$ cat src/rtl/fetch_queue.sv
// fetch_queue: compacting instruction queue between 2-wide fetch and decode.
// Ports: clk/reset, flush, in_valid/in_pc/in_instr, fq_stall, dec_*, fq_count, ovf_err. Option: FQ_BYPASS_EN.
module fetch_queue #(
  parameter int XLEN    = 32,
  parameter int FETCH_W = 2,
  parameter int DEPTH   = 8
) (
  input  logic                          clk,
  input  logic                          reset,
  input  logic                          flush,
  input  logic [FETCH_W-1:0]            in_valid,
  input  logic [FETCH_W-1:0][XLEN-1:0]  in_pc,
  input  logic [FETCH_W-1:0][XLEN-1:0]  in_instr,
  output logic                          fq_stall,
  output logic [FETCH_W-1:0]            dec_valid,
  output logic [FETCH_W-1:0][XLEN-1:0]  dec_pc,
  output logic [FETCH_W-1:0][XLEN-1:0]  dec_instr,
  input  logic                          dec_ready,
  output logic [$clog2(DEPTH+1)-1:0]    fq_count,
  output logic                          ovf_err
);

  localparam int AW = $clog2(DEPTH);
  localparam int CW = $clog2(DEPTH+1);

  logic [XLEN-1:0] mem_pc    [DEPTH];
  logic [XLEN-1:0] mem_instr [DEPTH];

  logic [AW-1:0] head, tail;
  logic [CW-1:0] count;

  logic [CW-1:0] slot_pos [FETCH_W];
  logic [CW-1:0] n_in, n_q, n_out, free;
  logic [FETCH_W-1:0][XLEN-1:0] comp_pc, comp_instr;
  logic [FETCH_W-1:0][XLEN-1:0] q_pc, q_instr;
  logic [FETCH_W-1:0] q_valid;
  logic take, do_enq, drop;

  // Compact valid input slots: slot i lands at position popcount(valid[i-1:0]).
  always_comb begin
    logic [CW-1:0] pos;
    pos = '0;
    for (int i = 0; i < FETCH_W; i++) begin
      slot_pos[i] = pos;
      pos = pos + CW'(in_valid[i]);
    end
    n_in = pos;
    for (int j = 0; j < FETCH_W; j++) begin
      comp_pc[j]    = '0;
      comp_instr[j] = '0;
      for (int i = 0; i < FETCH_W; i++) begin
        if (in_valid[i] && slot_pos[i] == CW'(j)) begin
          comp_pc[j]    = in_pc[i];
          comp_instr[j] = in_instr[i];
        end
      end
    end
  end

  always_comb begin
    logic [AW-1:0] idx;
    idx = '0;
    for (int i = 0; i < FETCH_W; i++) begin
      idx        = head + AW'(i);
      q_pc[i]    = mem_pc[idx];
      q_instr[i] = mem_instr[idx];
      q_valid[i] = count > CW'(i);
    end
  end

  assign n_q  = (count >= CW'(FETCH_W)) ? CW'(FETCH_W) : count;
  assign free = CW'(DEPTH) - count;

`ifdef FQ_BYPASS_EN
  logic byp;
  assign byp = (count == '0) && !flush;

  always_comb begin
    dec_pc    = q_pc;
    dec_instr = q_instr;
    dec_valid = q_valid;
    if (byp) begin
      dec_pc    = comp_pc;
      dec_instr = comp_instr;
      for (int i = 0; i < FETCH_W; i++) dec_valid[i] = n_in > CW'(i);
    end
  end

  // Bypassed slots consumed by decode never enter storage.
  assign take  = byp && dec_ready;
  assign n_out = take ? n_in : (dec_ready ? n_q : '0);
`else
  assign dec_pc    = q_pc;
  assign dec_instr = q_instr;
  assign dec_valid = q_valid;
  assign take      = 1'b0;
  assign n_out     = dec_ready ? n_q : '0;
`endif

  // Acceptance uses the pre-cycle count; a bundle is never split.
  assign do_enq = !flush && !take && (n_in != '0) && (n_in <= free);
  assign drop   = !flush && (n_in > free);

  assign fq_stall = free < CW'(2*FETCH_W);
  assign fq_count = count;

  always_ff @(posedge clk) begin
    if (!reset && do_enq) begin
      for (int j = 0; j < FETCH_W; j++) begin
        if (CW'(j) < n_in) begin
          mem_pc[tail + AW'(j)]    <= comp_pc[j];
          mem_instr[tail + AW'(j)] <= comp_instr[j];
        end
      end
    end
  end

  always_ff @(posedge clk) begin
    if (reset) begin
      head    <= '0;
      tail    <= '0;
      count   <= '0;
      ovf_err <= 1'b0;
    end else if (flush) begin
      head  <= '0;
      tail  <= '0;
      count <= '0;
    end else begin
      if (do_enq) tail <= tail + AW'(n_in);
      if (!take) head <= head + AW'(n_out);
      count <= count + (do_enq ? n_in : '0) - (take ? '0 : n_out);
      if (drop) ovf_err <= 1'b1;
    end
  end

endmodule

$ cat config.mk
export PLATFORM = asap7
export DESIGN_NAME = fetch_queue
export DESIGN_NICKNAME = d
export VERILOG_FILES = /design/src/rtl/fetch_queue.sv
export SDC_FILE = /design/constraint.sdc
export NUM_CORES = 1
export LEC_CHECK = 0
export ABC_AREA = 0
export BUFFER_PORTS_ARGS = -buffer_cell BUFx4_ASAP7_75t_R
export CORE_MARGIN = 1
export CORE_UTILIZATION = 45
export CORNER = TC
export DETAILED_ROUTE_END_ITERATION = 10
export REMOVE_ABC_BUFFERS = 1
export SLEW_MARGIN = 20
export SYNTH_ARGS = -nofsm -noshare
export SYNTH_HDL_FRONTEND = slang
export SYNTH_SLANG_ARGS = --single-unit
$ cat constraint.sdc
# times in ps, capacitances in fF
create_clock -name clk -period 570 [get_ports clk]
set_clock_uncertainty 15 [all_clocks]
set_input_delay 28.5 -clock clk [delete_from_list [all_inputs] [get_ports clk]]
set_output_delay 28.5 -clock clk [all_outputs]
set_load 1 [all_outputs]
-- After elaboration in Yosys (flattened, before gate mapping)
Memory sizes are Yosys's and may differ from the RTL's. A register that Yosys moved wholly into a read port is not among the register bits.
Cells that the tools add are included.
- logic and storage cells: 52
- memories kept: 2
- bits in writable memories: 512
- input bits: 134
- flip-flop bits (word level): 11
- output and inout port bits: 136
- memories (name ; depth ; width ; rd ports ; clocked after Yosys merged registers in ; write ports ; line ; text):
    mem_instr ; 8 ; 32 ; 2 ; 1 ; 2 ; 27 ; logic [XLEN-1:0] mem_instr [DEPTH];
    mem_pc ; 8 ; 32 ; 2 ; 1 ; 2 ; 26 ; logic [XLEN-1:0] mem_pc [DEPTH];
- magnitude comparators: 8
- $add $sub $neg: 8
- reductions and logical operators: 12
- muxes and demuxes: 17
- bitwise operators: 1
- operator list (operator ; count):
    $mux W32 ; 6
    $gt A4 B1 Y1 const B ; 2
    $mux W4 ; 2
    $add A3 B1 Y3 const B ; 2
    $logic_and A1 B1 Y1 ; 6
    $mux W1 ; 6
    $mux W3 ; 2
    $add A4 B2 Y4 ; 1
    $ge A4 B2 Y1 const B ; 1
    $gt A2 B4 Y1 ; 1
    $le A2 B4 Y1 ; 1
    $logic_not A4 Y1 ; 1
    $lt A1 B2 Y1 const A ; 2
    $lt A4 B3 Y1 const B ; 1
    $reduce_bool A4 Y1 ; 1
    $sub A4 B4 Y4 ; 1
    $sub A4 B4 Y4 const A ; 1
    $add A3 B2 Y3 ; 1
    $add A3 B3 Y3 ; 1
    $add A1 B1 Y2 ; 1
    $logic_not A1 Y1 ; 2
    $mux W2 ; 1
    $reduce_and A2 Y1 ; 1
    $reduce_or A2 Y1 ; 1
    $not A1 Y1 ; 1

-- Longest topological paths before layout
Gate-level depths: netlist of the first run.
- depth after elaboration: 7
- gate-level depth with buffers: 14
- mapped depth without buffers: 11

-- Worst setup path before layout of the first run
Ideal clock, no wire load.
- path type: reg-to-reg
- start point: register count[3], in the netlist fq_count[3]
- end point: register count[3], in the netlist fq_count[3]
- data arrival time: 405.6 ps
- path slack: 132.2 ps
- cell stages (with the launch flop): 15
- library setup time: 17.1 ps
- clock period less this slack: 437.8 ps
- buffers on the path: 3
- data required time: 537.9 ps
- cells stage by stage: DFFHQNx1 -> BUFx3 -> INVx2 -> OR4x1 -> BUFx3 -> OA211x2 -> BUFx2 -> NOR2x1 -> OAI21x1 -> FAx1 -> INVx1 -> FAx1 -> XNOR2x2 -> XNOR2x2 -> AND2x2
- cells in the longest elaborated chain, start to end: 6
- elaborated cells on any way between the ends: 9
- those cells by class: add/sub (3); order compare (2); mux (3); reduce/logical (1)
- ends and longest elaborated chain (what ; line ; text):
    from (decl) ; 30 ; logic [CW-1:0] count;
    from (signal assigned) ; 131 ; count <= count + (do_enq ? n_in : '0) - (take ? '0 : n_out);
    $sub A4 B4 Y4 ; 72 ; assign free = CW'(DEPTH) - count;
    $le A2 B4 Y1 ; 101 ; assign do_enq = !flush && !take && (n_in != '0) && (n_in <= free);
    $logic_and A1 B1 Y1 ; 101 ;
    $mux W2 ; 131 ;
    $add A4 B2 Y4 ; 131 ;
    $sub A4 B4 Y4 * ; 131 ;
Mark *: on every way between the ends. The rest lies on a longest branch, timed or not.
A chain may end at the register's enable or synchronous reset.

==> impl_metrics.py, run 1 <==
metrics = {
    "die": {
        "die_y_um": 35.40,
        "initial_utilization_pct": 45.30,
        "core_um2": 1108,
        "std_cell_rows": 123,
        "die-area_um2": 1253,
        "io_pins": 270,
        "die_w_um": 35.40,
    },
    "logic_synthesis": {
        "syn_inst": 4113,
        "synth_cell_types": 37,
        "ys_async_sr_fraction_pct": 0,
        "ys_seq_area_share_pct": 30.38,
        "syn_area_um2": 502.0,
        "synth_ff_type": "DFFHQNx1",
        "ys_seq_elements": 523,
        "syn_avg_cell_area_um2": 0.1221,
        "ys_warn_count": 1,
    },
    "clocking": {
        "cts_buffers": 31,
        "cts.sink_count": 523,
        "clock_latency_ps": 105,
        "cts_root_buf": "BUFx8",
        "cts_max_path_buffers": 3,
        "cts.clk_slew.worst_paths_ps": 20,
        "htree_levels": 1,
        "tritoncts": "built",
    },
    "power": {
        "p_leak_nw": 558.5,
        "powerDensity_nw_per_um2": 7729,
        "peakVddDrop_mv": 3.927,
    },
    "finish": {
        "layout-drive-gt1-share_pct": 46.36,
        "final_nets": 4614,
        "area_growth_pct": 11.58,
        "antenna_cells": 0,
        "fill_cells": 5882,
    },
    "sta": {
        "final-setup-viol-count": 0,
        "rsz0062_at_grt": "no",
        "worstMarginPinSlew_ps": 260.6,
        "hold_violations": 0,
        "post-route-period-util_pct": 94.93,
        "fmax_ghz": 1.848,
        "slew_headroom_pct": 18.56,
        "period_minus_slack_ps": 541.1,
        "setup_tns_ps": 0,
        "drv_slew": 0,
        "fin_ws_ps": 28.90,
    },
    "critical_path": {
        "reg2reg_slack_ps": 77,
        "path_buf_inv": 4,
        "worstReg2RegStart": "fq_count[1]$_SDFF_PP0_",
        "critPathMaxStageDelay_ps": 93,
        "crit_required_ps": 527,
        "path_cells": "BUFx10, BUFx24, BUFx24, AND2x2, AO21x1, NOR2x1, AO21x1, OA21x2, BUFx4",
        "worst-setup-path-type": "reg -> out",
        "path_max_fanout": 87,
        "path_delay_family": "buffers and inverters",
        "cpMaxStageDelayCell": "DFFHQNx3",
        "start_kind": "flop",
        "cp.arrival_ps": 498,
        "crit_start": "head[1]$_SDFF_PP0_",
        "critPathCaptureType": "output pin",
    },
    "run": {
        "cap_violations": 0,
    },
    "drt": {
        "vias_per_cell": 8.897,
        "dr.pass1.iters": 7,
        "drt_first_iter_violations": 888,
        "wire_per_inst_um": 3.177,
        "drc_errors": 0,
        "finalWirelength_um": 15280,
        "vias": 42780,
        "ant_nets": 0,
    },
    "placed_design": {
        "port-buffer-count": 269,
        "pre_cts_slack_ps": 95.93,
        "dpl.hpwl_um": 8477,
        "routabilityCongestion": 0.5709,
    },
    "global_route": {
        "grt_usage_pct": 14.01,
        "grt_pass1_wl_um": 22150,
        "grt_overflow_total": 0,
        "grt_pass1_vias": 36950,
        "grt_max_degree": 155,
    },
    "hold_path": {
        "hp-class": "in -> reg",
        "min_from": "in_instr[59]",
    },
    "run_status": {
        "status": "finished, final reports clean",
    },
}
-- cells in the mapped netlist, drive strengths merged (3+ instances only) --
| library cell | count | area [um^2] |
|---|---|---|
| NAND2 | 759 | 66.40 |
| AO221 | 11 | 1.604 |
| FA | 4 | 0.8165 |
| DFFHQN | 523 | 152.5 |
| AND2 | 107 | 9.360 |
| AO22 | 409 | 56.12 |
| OR5 | 3 | 0.3499 |
| OA211 | 335 | 39.07 |
| AO32 | 64 | 7.465 |
| AND3 | 54 | 4.724 |
| NAND3 | 5 | 0.9331 |
| NOR3 | 4 | 0.6415 |
| AOI21 | 32 | 3.732 |
| OA21 | 603 | 61.54 |
| BUF | 429 | 33.97 |
| AOI221 | 6 | 1.225 |
| OAI22 | 10 | 1.458 |
| OR3 | 114 | 9.973 |
| AO21 | 253 | 22.13 |
| INV | 194 | 8.529 |
| XNOR2 | 7 | 1.123 |
| OR2 | 34 | 2.974 |
| OAI21 | 36 | 4.199 |
| NOR2 | 69 | 6.036 |
| OR4 | 43 | 4.389 |
-- final cells by class --
class	instances	area, um^2	share of cell area [%]
clock buffer	51	14.39	2.569
multi-input combinational	2967	307.1	54.83
timing repair buffer	759	67.88	12.12
tap	308	8.981	1.603
inverter	194	8.675	1.549
sequential	523	152.6	27.24
clock inverter	6	0.5249	0.09370
-- cell families after synthesis --
family,share of synthesized area (%)
buf+inv,8.466
compound gates,39.62
flops,30.38
fa+ha+maj,0.1626
simple gates,21.11
xor+xnor,0.2556
-- state kept, by name, indices dropped and copies added, names as in the netlist --
register	count
mem_pc	256
ovf_err	1
mem_instr	256
fq_count	4
head	3
tail	3
-- what timing repair did --
item                                    in CTS  in global routing
resized for setup                            0                  2
hold endpoints to repair                   523                  0
endpoints found under the setup margin       0                 10
hold buffers                               407                  0
setup buffers                                0                  0
-- power by group --
group / internal (W) / switching, W
clock network: 0.000540 / 0.000420
registers: 0.00155 / 0.000230
logic: 0.000986 / 0.000600
-- worst paths after layout --
| check | to | cells past startpoint |
|---|---|---|
| max | dec_instr[23] | 9 |
| min | mem_instr[0][27]$_DFFE_PP_ | 5 |
| max reg2reg | mem_instr[2][26]$_DFFE_PP_ | 7 |
| min reg2reg | mem_pc[3][30]$_DFFE_PP_ | 2 |
-- cell usage in the layout (no fill, tap or decap), types with 69 or more instances in the layout --
| cell | count |
|---|---|
| NAND2x1 | 757 |
| OA21x2 | 603 |
| DFFHQNx1 | 520 |
| BUFx2 | 410 |
| OA211x2 | 335 |
| BUFx4 | 269 |
| AO21x1 | 253 |
| AO22x1 | 241 |
| INVx1 | 187 |
| AO22x2 | 168 |
| OR3x1 | 114 |
| AND2x2 | 107 |
| NOR2x1 | 69 |
-- worst min-delay path, stage by stage --
cell    delay (ps)
BUFx2           15
BUFx2           17
BUFx4           25
BUFx2           28
AO21x1          25
-- metal layers --
metal / wire (um) / share of wire [%] / track usage (%)
M2: 6123 / 40 / 35.27
M3: 7228 / 47 / 28.40
M4: 1665 / 11 / 2.557
M6: 0 / 0 / 0
M7: 0 / 0 / 0
M5: 259 / 1.7 / 1.652
-- stage by stage --
step                cells  hold slack (ps)  instance area, um^2  power [W]  util [%]
CTS                  4806          0.06417                559.2   0.004326     50.46
detailed placement   4342            35.53                514.6   0.003302     46.43
global placement     4342            36.06                514.6   0.003299     46.43
finish               4808            5.377                560.2   0.004330     50.55
global route         4808            2.091                560.2   0.004447     50.55
floorplan            3684            8.370                468.1   0.002976         -
Note: power is estimated with default switching activity, not from simulation.
==> run 2, diff against run 1 <==
--- a/config.mk
+++ b/config.mk
@@ -11,6 +11,7 @@
 export CORE_UTILIZATION = 45
 export CORNER = TC
 export DETAILED_ROUTE_END_ITERATION = 10
+export PLACE_DENSITY = 0.75
 export REMOVE_ABC_BUFFERS = 1
 export SLEW_MARGIN = 20
 export SYNTH_ARGS = -nofsm -noshare
==> run 2 against run 1 <==
Compared with the run above:
- clock power shrank 3.9%
- combinational power about the same
- die area is the same
- maximum frequency shrank 2.1%
- sequential share of layout area is 0.071 points higher
- cell count about the same
- cell area fell by 0.26%
- total power fell by 0.91%
- sequential power barely moved
- critical path depth down 3
- flip-flop and latch count unchanged
==> impl_metrics.py, run 2 (same netlist as run 1, synthesis figures left out) <==
metrics = {
    "power": {
        "powerDensity_nw_per_um2": 7679,
        "p_leak_nw": 554.3,
        "peakVddDrop_mv": 3.459,
    },
    "finish": {
        "final_cell_mix": "759 x NAND2x1, 603 x OA21x2, 520 x DFFHQNx1",
        "fill_cells": 5556,
        "antenna_cells": 0,
        "final_util_pct": 50.41,
        "layout-drive-gt1-share_pct": 46.28,
        "final_nets": 4611,
        "final_common_cell": "NAND2x1",
        "area_growth_pct": 11.29,
    },
    "clocking": {
        "clock_latency_ps": 109,
        "tritoncts": "built",
        "cts.clk_slew.worst_paths_ps": 19,
        "cts_buffers": 30,
        "cts_resized": 0,
        "htree_levels": 1,
        "cts.sink_count": 523,
        "cts_max_path_buffers": 3,
        "cts_root_buf": "BUFx8",
    },
    "critical_path": {
        "cpMaxStageDelayCell": "DFFHQNx3",
        "critPathCaptureType": "output pin",
        "cp.arrival_ps": 509,
        "path_cells": "INVx3, BUFx6f, OA211x2, AO21x1, OA21x2, BUFx4",
        "path_max_fanout": 139,
        "path_delay_family": "compound AO/OA/AOI/OAI gates",
        "start_kind": "flop",
        "worst-setup-path-type": "reg -> out",
        "critPathMaxStageDelay_ps": 102,
        "crit_required_ps": 527,
        "path_buf_inv": 3,
    },
    "placed_design": {
        "dpl.hpwl_um": 8210,
        "routabilityCongestion": 0.5762,
        "port-buffer-count": 269,
    },
    "die": {
        "die-area_um2": 1253,
        "core_um2": 1108,
        "die_y_um": 35.40,
        "initial_utilization_pct": 45.30,
        "std_cell_rows": 123,
        "die_w_um": 35.40,
        "io_pins": 270,
    },
    "run_status": {
        "status": "finished, final reports clean",
    },
    "global_route": {
        "grt_max_degree": 152,
        "grt_pass1_wl_um": 21580,
        "grt_overflow_total": 0,
        "grt_pass1_vias": 37460,
        "grt_usage_pct": 13.54,
    },
    "sta": {
        "worstMarginPinSlew_ps": 271.5,
        "fmax_ghz": 1.809,
        "setup_tns_ps": 0,
        "period_minus_slack_ps": 552.7,
        "final-setup-viol-count": 0,
        "rsz0062_at_grt": "no",
        "slew_headroom_pct": 15.14,
        "hold_violations": 0,
        "post-route-period-util_pct": 96.97,
        "drv_slew": 0,
    },
    "drt": {
        "finalWirelength_um": 14820,
        "dr.pass1.iters": 6,
        "vias_per_cell": 8.944,
        "drc_errors": 0,
        "drt_first_iter_violations": 896,
        "wire_per_inst_um": 3.085,
        "ant_nets": 0,
        "vias": 42970,
    },
    "run": {
        "cap_violations": 0,
    },
    "hold_path": {
        "hp-class": "in -> reg",
    },
}
==> run 2: changes by cell type in the layout (fill, tap and decap cells not counted), moves of 2 or more <==
| cell | previous run | this run |
|---|---|---|
| NAND2x1 | 757 | 759 |
| BUFx10 | 15 | 12 |
| BUFx4f | 5 | 3 |
| BUFx3 | 48 | 42 |
| INVx6 | 0 | 2 |
| BUFx24 | 10 | 6 |
| BUFx6f | 22 | 29 |
| INVx3 | 3 | 5 |
| NAND2x2 | 2 | 0 |
==> run 2: metal layers <==
layer,up-vias,GRT usage (%),wire length [um]
M2,23330,33.15,5204
M1,15410,-,-
M5,6,1.924,321
M3,3881,27.20,6974
M4,354,3.473,2314
M7,-,0,0
M6,0,0,9
==> run 2: final cells by class <==
cell class / count / area, um^2 / area share (%)
sequential: 523 / 152.6 / 27.31
inverter: 194 / 8.661 / 1.550
timing repair buffer: 757 / 67.17 / 12.02
clock inverter: 11 / 1.298 / 0.2322
tap: 308 / 8.981 / 1.607
clock buffer: 45 / 13.01 / 2.328
multi-input combinational: 2967 / 307.0 / 54.95
==> run 2: path summary, 6_finish.rpt <==
path,start,end,slack (ps),cells after the start
min,in_instr[46],mem_instr[0][14]$_DFFE_PP_,4,5
max,head[2]$_SDFF_PP0_,dec_pc[30],17,6
max reg2reg,fq_count[2]$_SDFF_PP0_,mem_pc[0][14]$_DFFE_PP_,78,8
min reg2reg,mem_instr[5][1]$_DFFE_PP_,mem_instr[5][1]$_DFFE_PP_,53,2
==> run 2: worst reg2reg max path: cells and delay by family, from the launching register on <==
| family | cells | stage delay (ps) |
|---|---|---|
| buf+inv | 4 | 146 |
| simple gates | 2 | 128 |
| compound gates | 2 | 106 |
| flops | 1 | 77 |
==> run 2: what timing repair did <==
item                                   4_1_cts  5_1_grt
hold buffers                               407        1
setup buffers                                0        1
endpoints found under the hold margin      523        1
setup endpoints to repair                    0       41
==> run 2: power breakdown <==
part           switching, W  total [W]  internal (W)
Sequential         0.000231    0.00178       0.00155
Clock              0.000427   0.000924      0.000496
Combinational      0.000599    0.00159      0.000985
Total               0.00126    0.00429       0.00303
==> run 2: stage by stage <==
step	hold WS [ps]	total power (W)	instances	instance area, um^2	worst slack [ps]
final	3.979	0.004290	4805	558.7	17.26
after global routing	0.7973	0.004400	4805	558.7	3.927
after CTS	0.4065	0.004280	4803	558.5	10.63
after detailed placement	35.96	0.003299	4340	514.5	103.5
after global placement	35.81	0.003286	4340	514.5	108.7
after floorplan	8.370	0.002976	3684	468.1	-4280
